### src/rtl/alu_arbiter.sv
// ============================================================================
// Module      : alu_arbiter
// Description : Shares one combinational ALU between two requesters through
//               valid/ready handshakes. Define ALU_ARB_RR_EN for round-robin
//               arbitration; fixed priority (port 0 highest) otherwise.
// Revision    : 1.0 - initial release
// ============================================================================
`default_nettype none

module alu_arbiter #(
  parameter int EXEC_CYCLES = 1
) (
  input  logic        clk,
  input  logic        reset,
  input  logic        Req0Valid,
  input  logic        Req1Valid,
  output logic        Req0Ready,
  output logic        Req1Ready,
  input  logic [31:0] Req0A,
  input  logic [31:0] Req1A,
  input  logic [31:0] Req0B,
  input  logic [31:0] Req1B,
  input  logic        Req0Signed,
  input  logic        Req1Signed,
  input  logic [5:0]  Req0Func,
  input  logic [5:0]  Req1Func,
  output logic        Rsp0Valid,
  output logic        Rsp1Valid,
  input  logic        Rsp0Ready,
  input  logic        Rsp1Ready,
  output logic [31:0] Rsp0Data,
  output logic [31:0] Rsp1Data,
  output logic [31:0] AluA,
  output logic [31:0] AluB,
  output logic        AluSigned,
  output logic [5:0]  AluFunc,
  input  logic [31:0] AluOut,
  output logic        Busy
);

  localparam logic [1:0] S_IDLE = 2'd0;
  localparam logic [1:0] S_EXEC = 2'd1;
  localparam logic [1:0] S_RESP = 2'd2;

  localparam logic [3:0] CYC_LOAD = 4'(EXEC_CYCLES - 1);

  logic [1:0]  r_state;
  logic [1:0]  w_next;
  logic [3:0]  r_cyc_cnt;
  logic        r_owner;
  logic [31:0] r_result;
  logic        w_grant0;
  logic        w_grant1;
  logic        w_accept;
  logic        w_win;
  logic        w_owner_rsp_ready;

`ifdef ALU_ARB_RR_EN
  logic r_last_grant;

  // On a tie the port that did not win last time gets the ALU.
  always_comb begin
    w_grant0 = Req0Valid & (~Req1Valid | r_last_grant);
    w_grant1 = Req1Valid & (~Req0Valid | ~r_last_grant);
  end

  always_ff @(posedge clk or negedge reset) begin
    if (!reset) begin
      r_last_grant <= 1'b1;
    end else if (w_accept) begin
      r_last_grant <= w_win;
    end
  end
`else
  always_comb begin
    w_grant0 = Req0Valid;
    w_grant1 = Req1Valid & ~Req0Valid;
  end
`endif

  assign w_accept          = (r_state == S_IDLE) & (w_grant0 | w_grant1);
  assign w_win             = w_grant1;
  assign w_owner_rsp_ready = r_owner ? Rsp1Ready : Rsp0Ready;

  always_ff @(posedge clk or negedge reset) begin
    if (!reset) begin
      r_state <= S_IDLE;
    end else begin
      r_state <= w_next;
    end
  end

  always_comb begin
    w_next = r_state;
    case (r_state)
      S_IDLE:  if (w_accept) w_next = S_EXEC;
      S_EXEC:  if (r_cyc_cnt == 4'd0) w_next = S_RESP;
      S_RESP:  if (w_owner_rsp_ready) w_next = S_IDLE;
      default: w_next = S_IDLE;
    endcase
  end

  // Ready is forced low while reset is held so no handshake can slip through.
  always_comb begin
    Req0Ready = reset & (r_state == S_IDLE) & w_grant0;
    Req1Ready = reset & (r_state == S_IDLE) & w_grant1;
    Rsp0Valid = (r_state == S_RESP) & ~r_owner;
    Rsp1Valid = (r_state == S_RESP) & r_owner;
    Busy      = (r_state != S_IDLE);
  end

  always_ff @(posedge clk or negedge reset) begin
    if (!reset) begin
      AluA      <= 32'd0;
      AluB      <= 32'd0;
      AluSigned <= 1'b0;
      AluFunc   <= 6'b000000;
      r_owner   <= 1'b0;
      r_cyc_cnt <= 4'd0;
      r_result  <= 32'd0;
    end else if (w_accept) begin
      AluA      <= w_win ? Req1A      : Req0A;
      AluB      <= w_win ? Req1B      : Req0B;
      AluSigned <= w_win ? Req1Signed : Req0Signed;
      AluFunc   <= w_win ? Req1Func   : Req0Func;
      r_owner   <= w_win;
      r_cyc_cnt <= CYC_LOAD;
    end else if (r_state == S_EXEC) begin
      if (r_cyc_cnt == 4'd0) begin
        r_result <= AluOut;
      end else begin
        r_cyc_cnt <= r_cyc_cnt - 4'd1;
      end
    end
  end

  assign Rsp0Data = r_result;
  assign Rsp1Data = r_result;

endmodule

`default_nettype wire

### config.mk
export PLATFORM = asap7
export DESIGN_NAME = alu_arbiter
export DESIGN_NICKNAME = d
export VERILOG_FILES = /design/src/rtl/alu_arbiter.sv
export SDC_FILE = /design/constraint.sdc
export NUM_CORES = 1
export LEC_CHECK = 0
export CORE_AREA = 2.5 2.5 18.4 17.1
export CORNER = BC
export CTS_CLUSTER_DIAMETER = 50
export DETAILED_ROUTE_END_ITERATION = 6
export DIE_AREA = 0 0 20.9 19.6
export DONT_BUFFER_PORTS = 1
export MAX_ROUTING_LAYER = M5
export PLACE_DENSITY = 0.68
export SLEW_MARGIN = 40
export SYNTH_ARGS = -nofsm -noshare
export SYNTH_HDL_FRONTEND = slang
export SYNTH_SLANG_ARGS = --single-unit
export TNS_END_PERCENT = 20
### constraint.sdc
# times in ps, capacitances in fF
create_clock -name clk -period 480 [get_ports clk]
set_input_delay 0 -clock clk [delete_from_list [all_inputs] [get_ports clk]]
set_output_delay 0 -clock clk [all_outputs]
set_load 5 [all_outputs]
* Word level (Yosys, flattened, before mapping)
Index checks and enable logic that the tools add are counted.
** Cells by class
- Add/subtract/negate cells :: 1
- Equality and inequality tests :: 6
- Muxes and demuxes :: 12
- Bitwise operators :: 11
- Reduce and logical (&&, ||, !) cells :: 7
** Operators by type and width (count)
- 2-to-1 mux 32 bit :: 2
- 2-to-1 mux 4 bit :: 3
- != test 2 bit, second input constant :: 4
- bitwise AND 1 bit :: 7
- 2-to-1 mux 2 bit :: 3
- 2-to-1 mux 6 bit :: 1
- one-hot mux 2 bit (3 select lines) :: 1
- AND reduction 3 bit :: 2
- logical NOT 4 bit :: 1
- nonzero test 2 bit :: 2
- subtractor 4 x 1 -> 4 bit, second input constant :: 1
- inverter 1 bit :: 3
- == test 2 x 1 -> 1 bit, second input constant :: 1
- == test 2 bit, second input constant :: 1
- logical NOT 2 bit :: 1
- 2-to-1 mux 1 bit :: 2
- AND reduction 2 bit :: 1
- bitwise OR 1 bit :: 1
** Storage, ports and cells
- Register bits :: 110
- Input port bits :: 180
- Output and inout port bits :: 140

* Logic depth before layout (Yosys ltp)
Gate-level depths: netlist of the first run.
- Depth after elaboration :: 6
- Gate-level depth with buffers :: 6

* Least setup slack after synthesis of the first run
No wires, ideal clock.
- Kind :: register to register
- Start point :: register r_cyc_cnt[0]
- End point :: register r_result[24] (netlist: Rsp0Data[24])
- Data arrival time :: 147.8 ps
- Data required time :: 465.3 ps
- Setup slack :: 317.5 ps
- Stages on the path, launching flop included :: 5
- Buffers on the path :: 1
- Clock period less this slack :: 162.5 ps
- Path through :: DFFASRHQNx1 AND4x1 BUFx2 AND4x1 AO21x2
** On the way
- Longest elaborated chain between the ends :: 2
** Ends and longest elaborated chain
- start, declared :: line 49 : logic [3:0] r_cyc_cnt;
- start signal, assigned :: line 132 : r_cyc_cnt <= r_cyc_cnt - 4'd1;
- logical NOT 4 bit :: line 129 : if (r_cyc_cnt == 4'd0) begin
- AND reduction 3 bit (no line)
- end signal, assigned :: line 130 : r_result <= AluOut;
- end, declared :: line 51 : logic [31:0] r_result;
No other way between the ends.
A chain may end at the register's enable or synchronous reset.

* Final worst setup path of the first run
- Start point :: register r_state[0]
- End point :: register AluB[1]
** On the way
- Longest elaborated chain between the ends :: 2
** Ends and longest elaborated chain
- start, declared :: line 47 : logic [1:0] r_state;
- start signal, assigned :: line 89 : r_state <= w_next;
- logical NOT 2 bit :: line 81 : assign w_accept = (r_state == S_IDLE) & (w_grant0 | w_grant1);
- bitwise AND 1 bit :: line 81
- end signal, assigned :: line 123 : AluB <= w_win ? Req1B : Req0B;
- end, declared :: line 34 : output logic [31:0] AluB,
No other way between the ends.

==> results of run 1 <==
kinds of logic (layout without fill, tap and decap cells):
kind of cell | after synthesis | count (layout)
other | 1 | 110
flip-flops | 110 | 110
buffers and inverters | 205 | 512
AND/OR/NAND/NOR | 195 | 195
AO/OA/AOI/OAI | 185 | 185
registers in the layout, summed over array words and instances, names as in the netlist:
| register | cells |
|---|---|
| r_state | 2 |
| AluB | 32 |
| AluA | 32 |
| r_owner | 1 |
| r_cyc_cnt | 4 |
| AluSigned | 1 |
| Rsp0Data | 32 |
| AluFunc | 6 |
layer usage:
layer | wire [µm] | share of wire [%]
M2 | 942 | 30
M3 | 1360 | 43
M5 | 308 | 9.8
M4 | 527 | 17
M7 | 0 | 0
M6 | 0 | 0
worst paths after layout:
kind	cells past startpoint	end	slack [ps]	startpoint
max in group asynchronous	5	AluB[17]	417	reset
max	7	AluB[1]	186	r_state[0]
min	3	AluA[12]	-30	Req1A[12]
min reg2reg	2	r_cyc_cnt[3]	53	r_cyc_cnt[3]
max reg2reg	7	AluB[1]	186	r_state[0]
min in group asynchronous	5	AluB[30]	-2	reset
cells in the mapped netlist (4+ instances only):
library cell / instances / area [µm²]
AND3x1: 76 / 6.65
AND4x1: 35 / 3.57
AO21x1: 6 / 0.525
AO21x2: 29 / 2.96
BUFx12f: 10 / 2.62
BUFx2: 72 / 5.25
BUFx3: 9 / 0.787
DFFASRHQNx1: 110 / 41.7
INVx1: 109 / 4.77
OA21x2: 72 / 7.35
OA31x2: 71 / 15.5
OR2x2: 71 / 6.21
OR4x1: 4 / 0.408
critical path: cells and delay by family, from the launching register on:
family / cells / cell delay, ps
compound gates: 2 / 51
flops: 1 / 73
buf+inv: 4 / 75
simple gates: 1 / 28
stage by stage:
stage / area [µm²] / utilization [%] / hold slack [ps] / cells
finish: 132 / 58.4 / -30.0 / 1218
global route: 132 / 58.4 / -34.6 / 1218
CTS: 116 / 51.4 / -45.0 / 1009
detailed placement: 101 / 44.5 / -7.92 / 823
global placement: 100 / 44.2 / -7.54 / 821
floorplan: 106 / - / -16.9 / 805
power by group through the flow:
stage	clock (mW)	combinational, mW	sequential [mW]
2_1_floorplan	0	1.35	0.671
3_3_place_gp	0	1.28	0.682
3_5_place_dp	0	1.30	0.684
4_1_cts	0.214	1.49	0.673
5_1_grt	0.222	1.75	0.682
6_report	0.209	1.69	0.675
final cells by class:
class,count,area (µm²),share of cell area (%)
tap,106,3.09,2.34
clock inverter,7,2.16,1.63
multi-input combinational,380,45.1,34.1
sequential,110,41.7,31.5
tie,110,4.81,3.64
clock buffer,9,0.919,0.695
inverter,112,5.00,3.78
timing repair buffer,384,29.4,22.3
==> summary.txt, run 1 <==
Final Power -> 2.57 mW
Grt M4 use -> 6.19%
Final worst setup slack -> 186 ps
Hold WS -> -30.0 ps
Logic pwr share -> 65.6%
Number of routed nets with antenna violations -> 0
Placer congestion estimate -> 0.571
DRC viols -> 0
CP Max Fanout -> 46
Avg Inst Size Synth -> 0.145 µm²
IO Count -> 320
GR M3 Demand/Resource -> 14.3%
Part of the power in the clock network -> 8.1%
CP Data Arrival Time -> 335 ps
Internal -> 1.45 mW
Largest net degree at the start of global routing -> 111
Die width -> 20.9 µm
Number of diodes -> 0
Async SR Flop Fraction -> 100%
Vias per std cell -> 6.78
Critical path cell sequence -> AND2x4 > OAI21x1 > BUFx6f > BUFx16f > OA31x2 > BUFx2 > BUFx2
Routed via count -> 8253
Share of cells above drive strength 1 -> 58.7%
Post-CTS Hold Fix Bufs -> 170
PD cells -> 19400 mW/mm²
Most used cell, CP -> BUFx2
Initial core utilization -> 44.5%
Fin crit share -> 61.3%
Syn Std Cell Area -> 101 µm²
RSZ-0062 raised after global routing -> no
CP peak stage delay -> 73 ps
Setup TNS -> 0 ps
Final-report setup violation count -> 0
Avg WL per Cell -> 2.58 µm
Filler cell count -> 1022
Tot GR Track Use -> 10.6%
Sequential area share after synthesis -> 41.4%
Reg clk slew, reported paths -> 29 ps
CP Launch Type -> flip-flop
Largest family of logic cells by synthesized area -> compound AO/OA/AOI/OAI gates
Final Hold Viols -> 90
Synth warn -> 1
Clk buf depth -> 2
Chip height -> 19.6 µm
Final max-slew violation count -> 0
CTS sink count -> 110
Number of H-tree levels -> 3
DR iter-0 viols -> 121
Crit path time final -> 294 ps
NetSw -> 1.12 mW
Leak -> 64.7 nW
Failing checks -> negative hold slack
Status -> complete, but fails checks
Max-cap viol count -> 0
M2 Usage GRT -> 14.9%
Synthesis-to-finish area growth -> 31.2%
Slowest-stage cell, CP -> DFFASRHQNx1
Commonest non-fill, non-tap cell in the layout -> BUFx2
Die area -> 410 µm²
Clock Tree Root -> BUFx4
NumNets Final -> 1287
Switching Fraction -> 43.6%
GR Overflow Total -> 0
Dpl ws -> 246 ps
Dpl hpwl -> 2.04 mm
Area share of fa/ha/maj cells after synthesis -> 0%
Vias in the first global route -> 6815
Xor/xnor share of the synthesized area -> 0%
Compound-Gate Fraction of Synth Area -> 27.2%
Post-CTS Setup Repair Bufs -> 0
Simple-Gate Fraction of Synth Area -> 17.6%
Drt total wl -> 3.14 mm
Cells after Synth -> 696
Post-synth top flop -> DFFASRHQNx1
TritonRoute pass-1 iters -> 4
#FFs+latches synth -> 110
PortBufs -> 0
Max Clk Rate -> 3400 MHz
Worst VDD drop -> 7.66 mV
First-pass GRT wire length -> 4.14 mm
Worst min path class -> input pin to flip-flop
Relative slew slack -> 38.1%
Global route hottest layer -> M2
Most frequent cells in the layout -> 373 x BUFx2, 110 x DFFASRHQNx1, 110 x TIEHIx1, 109 x INVx1, 76 x AND3x1
Worst-margin pin slew -> 198 ps
Clock latency at the later pin of the worst-skew pair -> 52 ps
Flop pwr share -> 26.3%
Core area -> 226 µm²
CP required -> 521 ps
Num CTS Buffers -> 9
Row cnt -> 53
CTS tree -> built
Worst Skew -> 3.61 ps
Critical path type -> flip-flop to flip-flop
Unique masters post-synth -> 27
Worst setup EP type -> flip-flop
Power figures use the tool's default switching activity.
==> run 2: changes to the inputs <==
- PLACE_DENSITY: 0.68 -> 0.71
- clock period: 480 -> 250 ps (I/O delays scaled with it)
==> run 2 against run 1 <==
  * The run still ends with negative hold slack unresolved
  * Sequential share of layout area increased by 0.34 points
  * Critical path depth is the same
  * Clock power increased by 76%
  * Die area unchanged
  * Largest power group unchanged
  * Power grew 90%
  * Via count down 0.17%
  * Register-to-register slack worse by 180 ps
  * Combinational power grew 91%
  * Worst hold slack improved by 0.49 ps
  * Design area down 1.1%
  * Clock skew is 0.83 ps higher
  * Non-clock buffer count increased by 5
==> summary.txt, run 2 (synthesized netlist as in run 1, its figures left out) <==
CTS tree -> built
Reg clk slew, reported paths -> 27 ps
Reg2Reg Depth -> 7
Flop pwr share -> 26.3%
Clk buf depth -> 2
FF-to-FF End -> AluA[26]
Final-report setup violation count -> 0
Die area -> 410 µm²
Setup TNS -> 0 ps
TritonRoute pass-1 iters -> 4
Worst min path class -> input pin to flip-flop
Worst-margin pin slew -> 257 ps
GR Overflow Total -> 0
CP Data Arrival Time -> 284 ps
Failing checks -> negative hold slack
DR iter-0 viols -> 165
Vias per std cell -> 6.74
Final Hold Viols -> 88
Worst VDD drop -> 13.1 mV
Internal -> 2.75 mW
Slowest-stage cell, CP -> DFFASRHQNx1
Synthesis-to-finish area growth -> 29.7%
Initial core utilization -> 44.5%
Leak -> 63.8 nW
PortBufs -> 0
Dpl hpwl -> 2.07 mm
WHS Path Cells -> 3
Hold path start -> Req1B[1]
Die width -> 20.9 µm
Row cnt -> 53
CP Launch Type -> flip-flop
Logic pwr share -> 66.2%
Post-CTS Setup Repair Bufs -> 0
Drt total wl -> 3.18 mm
R2R Path Start -> r_state[1]
Crit path time final -> 244 ps
First-pass GRT wire length -> 4.10 mm
Routed via count -> 8239
Placer congestion estimate -> 0.586
Final Power -> 4.88 mW
Critical path cell sequence -> BUFx6f > AND2x4 > OAI21x1 > BUFx6f > OA31x2 > BUFx2 > BUFx2
Largest net degree at the start of global routing -> 111
Critical path type -> flip-flop to flip-flop
NumNets Final -> 1292
Max Clk Rate -> 4090 MHz
Max-cap viol count -> 0
Hold WS -> -29.5 ps
RSZ-0062 raised after global routing -> no
Vias in the first global route -> 6791
Share of cells above drive strength 1 -> 58.9%
Part of the power in the clock network -> 7.5%
CP peak stage delay -> 48 ps
Tot GR Track Use -> 10.5%
Post-CTS Hold Fix Bufs -> 170
Layout Utilization -> 57.8%
Worst setup EP type -> flip-flop
Final max-slew violation count -> 0
Most frequent cells in the layout -> 375 x BUFx2, 110 x DFFASRHQNx1, 110 x TIEHIx1, 109 x INVx1, 76 x AND3x1
Switching Fraction -> 43.7%
Hold EP -> AluB[1]
CTS sink count -> 110
Number of H-tree levels -> 3
PD cells -> 37300 mW/mm²
CP Max Fanout -> 38
R2r setup slk -> 6 ps
Core area -> 226 µm²
Number of diodes -> 0
CP required -> 290 ps
Avg WL per Cell -> 2.60 µm
Number of routed nets with antenna violations -> 0
IO Count -> 320
Clock Tree Root -> BUFx4
NetSw -> 2.13 mW
Filler cell count -> 975
Commonest non-fill, non-tap cell in the layout -> BUFx2
DRC viols -> 0
Num CTS Buffers -> 9
Fin crit share -> 97.7%
Status -> complete, but fails checks
Relative slew slack -> 19.7%
Chip height -> 19.6 µm
Worst Skew -> 4.44 ps
Clock latency at the later pin of the worst-skew pair -> 52 ps
run 2: cell count changes in the layout (fill, tap and decap cells not counted):
cell          change
INVx5             +4
BUFx6f            +2
BUFx16f           -4
BUFx2             +2
CKINVDCx6p67      -4
CKINVDCx10        -1
CKINVDCx8         +1
BUFx3             +6
INVx4             -1
run 2: area by class of cell:
type	count	area, µm²	share of cell area (%)
Clock buffer	10	0.991	0.758
Clock inverter	6	1.05	0.802
Inverter	112	5.00	3.82
Multi-Input combinational cell	380	45.1	34.5
Sequential cell	110	41.7	31.9
Tap cell	106	3.09	2.36
Tie cell	110	4.81	3.68
Timing Repair Buffer	389	29.0	22.2
run 2: how the worst max path moves through the flow:
stage	start	endpoint	slack [ps]	cells past startpoint
2_1_floorplan	r_cyc_cnt[0]	Rsp0Data[24]	88	4
3_3_place_gp	r_state[1]	AluA[13]	56	5
3_5_place_dp	r_state[1]	AluA[11]	56	5
4_1_cts	r_state[1]	AluA[11]	41	6
5_1_grt	r_state[1]	AluA[26]	0.1	7
6_report	r_state[1]	AluA[26]	6	7
run 2: per-stage QoR:
step | setup slack (ps) | hold slack [ps] | area, µm² | std cells
floorplan | 87.5 | -16.9 | 106 | 805
global placement | 55.6 | -7.37 | 101 | 831
detailed placement | 55.9 | -7.57 | 101 | 831
CTS | 41.4 | -43.4 | 116 | 1017
global route | 0.102 | -32.2 | 131 | 1223
finish | 5.75 | -29.5 | 131 | 1223
run 2: routing by layer:
layer,GRT usage (%),wire (µm),up-vias,part of all wire (%)
M6,-,0,0,0
M7,-,0,-,0
M4,6.84,574,231,18
M3,14.4,1440,765,45
M1,-,-,3024,-
M5,4.94,290,0,9.1
M2,14.1,875,4219,28
run 2: critical path, delay by kind of cell, from the launching register on:
| kind | cells | cell delay, ps |
|---|---|---|
| simple gates | 1 | 25 |
| flops | 1 | 48 |
| compound gates | 2 | 49 |
| buf+inv | 4 | 76 |
run 2: power by group through the flow:
| stage | Clock (mW) | Combinational, mW | Sequential [mW] |
|---|---|---|---|
| finish | 0.368 | 3.23 | 1.28 |
| global route | 0.390 | 3.34 | 1.29 |
| CTS | 0.376 | 2.87 | 1.28 |
| detailed placement | 0 | 2.51 | 1.30 |
| global placement | 0 | 2.49 | 1.29 |
| floorplan | 0 | 2.59 | 1.29 |
==> run 3: changes to the inputs <==
- CORE_AREA: 2.5 2.5 18.4 17.1 -> 1 1 16.9 15.6
- DIE_AREA: 0 0 20.9 19.6 -> 0 0 17.9 16.6
==> run 3 against run 2 <==
  * The run still ends with negative hold slack unresolved
  * Non-clock buffer count is 10 higher
  * Clock skew decreased by 0.52 ps
  * Core utilization grew 0.77 points
  * Final cell count is 0.82% higher
  * Setup slack better by 16 ps
  * Register-to-register slack better by 19 ps
  * Design area increased by 1.3%
  * Clock power increased by 9.0%
  * Clock-buffer cell count shrank 1
  * Global-route usage is 2.3 points higher
  * Highest routed layer unchanged
==> summary.txt, run 3 (synthesized netlist as in run 1, its figures left out) <==
CP Launch Type -> input pin
DR iter-0 viols -> 216
Number of diodes -> 0
Final-report setup violation count -> 0
Relative slew slack -> 36.8%
GR Overflow Total -> 0
Initial core utilization -> 44.5%
Critical path type -> input pin to flip-flop
Status -> complete, but fails checks
Crit path time final -> 228 ps
Reg2Reg Depth -> 7
Dpl ws -> 71.9 ps
Clk buf depth -> 2
Slowest-stage cell, CP -> BUFx2
Final worst setup slack -> 22.0 ps
Failing checks -> negative hold slack
Worst VDD drop -> 14.1 mV
Fin crit share -> 91.2%
Post-CTS Setup Repair Bufs -> 0
Most used cell, CP -> BUFx2
PortBufs -> 0
Final max-slew violation count -> 0
Final Power -> 4.94 mW
Commonest non-fill, non-tap cell in the layout -> BUFx2
R2R Path Start -> r_state[1]
FF-to-FF End -> AluA[11]
Vias in the first global route -> 6966
CP peak stage delay -> 77 ps
Setup TNS -> 0 ps
Leak -> 64.6 nW
R2r setup slk -> 25 ps
PD cells -> 37300 mW/mm²
TritonRoute pass-1 iters -> 5
Drt total wl -> 2.79 mm
Max Clk Rate -> 4390 MHz
Largest net degree at the start of global routing -> 111
CTS sink count -> 110
CTS tree -> built
First-pass GRT wire length -> 3.72 mm
Most frequent cells in the layout -> 379 x BUFx2, 110 x DFFASRHQNx1, 110 x TIEHIx1, 109 x INVx1, 76 x AND3x1
IO Count -> 320
Dpl hpwl -> 1.67 mm
Avg WL per Cell -> 2.26 µm
Routed via count -> 8391
Setup crit start -> Req1Valid
Max-cap viol count -> 0
# placed instances -> 836
Top Layer Used -> M5
Share of cells above drive strength 1 -> 59.3%
Die width -> 17.9 µm
Num CTS Buffers -> 9
NumNets Final -> 1302
CP Max Fanout -> 65
Clock latency at the later pin of the worst-skew pair -> 52 ps
Hold WS -> -29.6 ps
Worst Skew -> 3.92 ps
Synthesis-to-finish area growth -> 31.5%
Crit path to -> AluA[11]
Final Hold Viols -> 90
Number of routed nets with antenna violations -> 0
WHS Path Cells -> 3
Placer congestion estimate -> 0.610
Die area -> 297 µm²
Worst-margin pin slew -> 202 ps
Tot GR Track Use -> 12.8%
DRC viols -> 0
Worst min path class -> input pin to flip-flop
RSZ-0062 raised after global routing -> no
Clock Tree Root -> BUFx4
Critical path cell sequence -> BUFx2 > OA211x2 > BUFx3 > OR2x2 > OA31x2 > BUFx2 > BUFx2 > BUFx2
CP required -> 292 ps
Number of H-tree levels -> 3
Reg clk slew, reported paths -> 27 ps
Routed wl M4 -> 404 µm
Chip height -> 16.6 µm
Row cnt -> 53
Layout Cells excl Fill -> 1233
Post-CTS Hold Fix Bufs -> 173
M3 wire len -> 1.30 mm
WL M2 -> 873 µm
Vias per std cell -> 6.81
Core area -> 226 µm²
CP Data Arrival Time -> 270 ps
Worst setup EP type -> flip-flop
-- run 3: per-layer routing --
layer | track usage, % | vias to the layer above
M7 | - | -
M4 | 5.06 | 237
M1 | - | 3044
M6 | - | 0
M5 | 5.68 | 0
M3 | 17.8 | 799
M2 | 20.5 | 4311
-- run 3: layout make-up --
class	instances	area, µm²
Tap cell	106	3.09
Fill cell	1013	93.9
Clock inverter	7	2.13
Clock buffer	9	0.919
Sequential cell	110	41.7
Tie cell	110	4.81
Multi-Input combinational cell	380	45.1
Timing Repair Buffer	399	29.8
Inverter	112	5.00
-- run 3: worst min-delay path by stage --
stage / end / slack, ps / startpoint
6_report: AluA[1] / -30 / Req0A[1]
5_1_grt: AluB[12] / -35 / Req1B[12]
4_1_cts: AluA[25] / -45 / Req0A[25]
3_5_place_dp: AluA[0] / -9 / reset
3_3_place_gp: AluA[0] / -9 / reset
2_1_floorplan: AluA[0] / -17 / reset
-- run 3: worst max-delay path, delay by kind of cell --
family,cells,cell delay (ps)
AO/OA/AOI/OAI,2,64
buffers and inverters,5,144
AND/OR/NAND/NOR,1,29
-- run 3: metrics by stage --
step                      hold slack (ps)  instance area (µm²)  util, %
after floorplan                     -16.9                  106        -
after global placement              -8.90                  102     44.8
after detailed placement            -8.99                  102     44.8
after CTS                           -44.9                  117     51.9
after global routing                -34.7                  133     58.5
final                               -29.6                  133     58.5
-- run 3: power by group --
group | switching (mW) | leakage [nW] | internal [mW] | total [mW]
Combinational | 1.76 | 50.0 | 1.50 | 3.26
Clock | 0.278 | 1.50 | 0.123 | 0.401
Sequential | 0.111 | 13.1 | 1.17 | 1.28
Total | 2.15 | 64.6 | 2.79 | 4.94
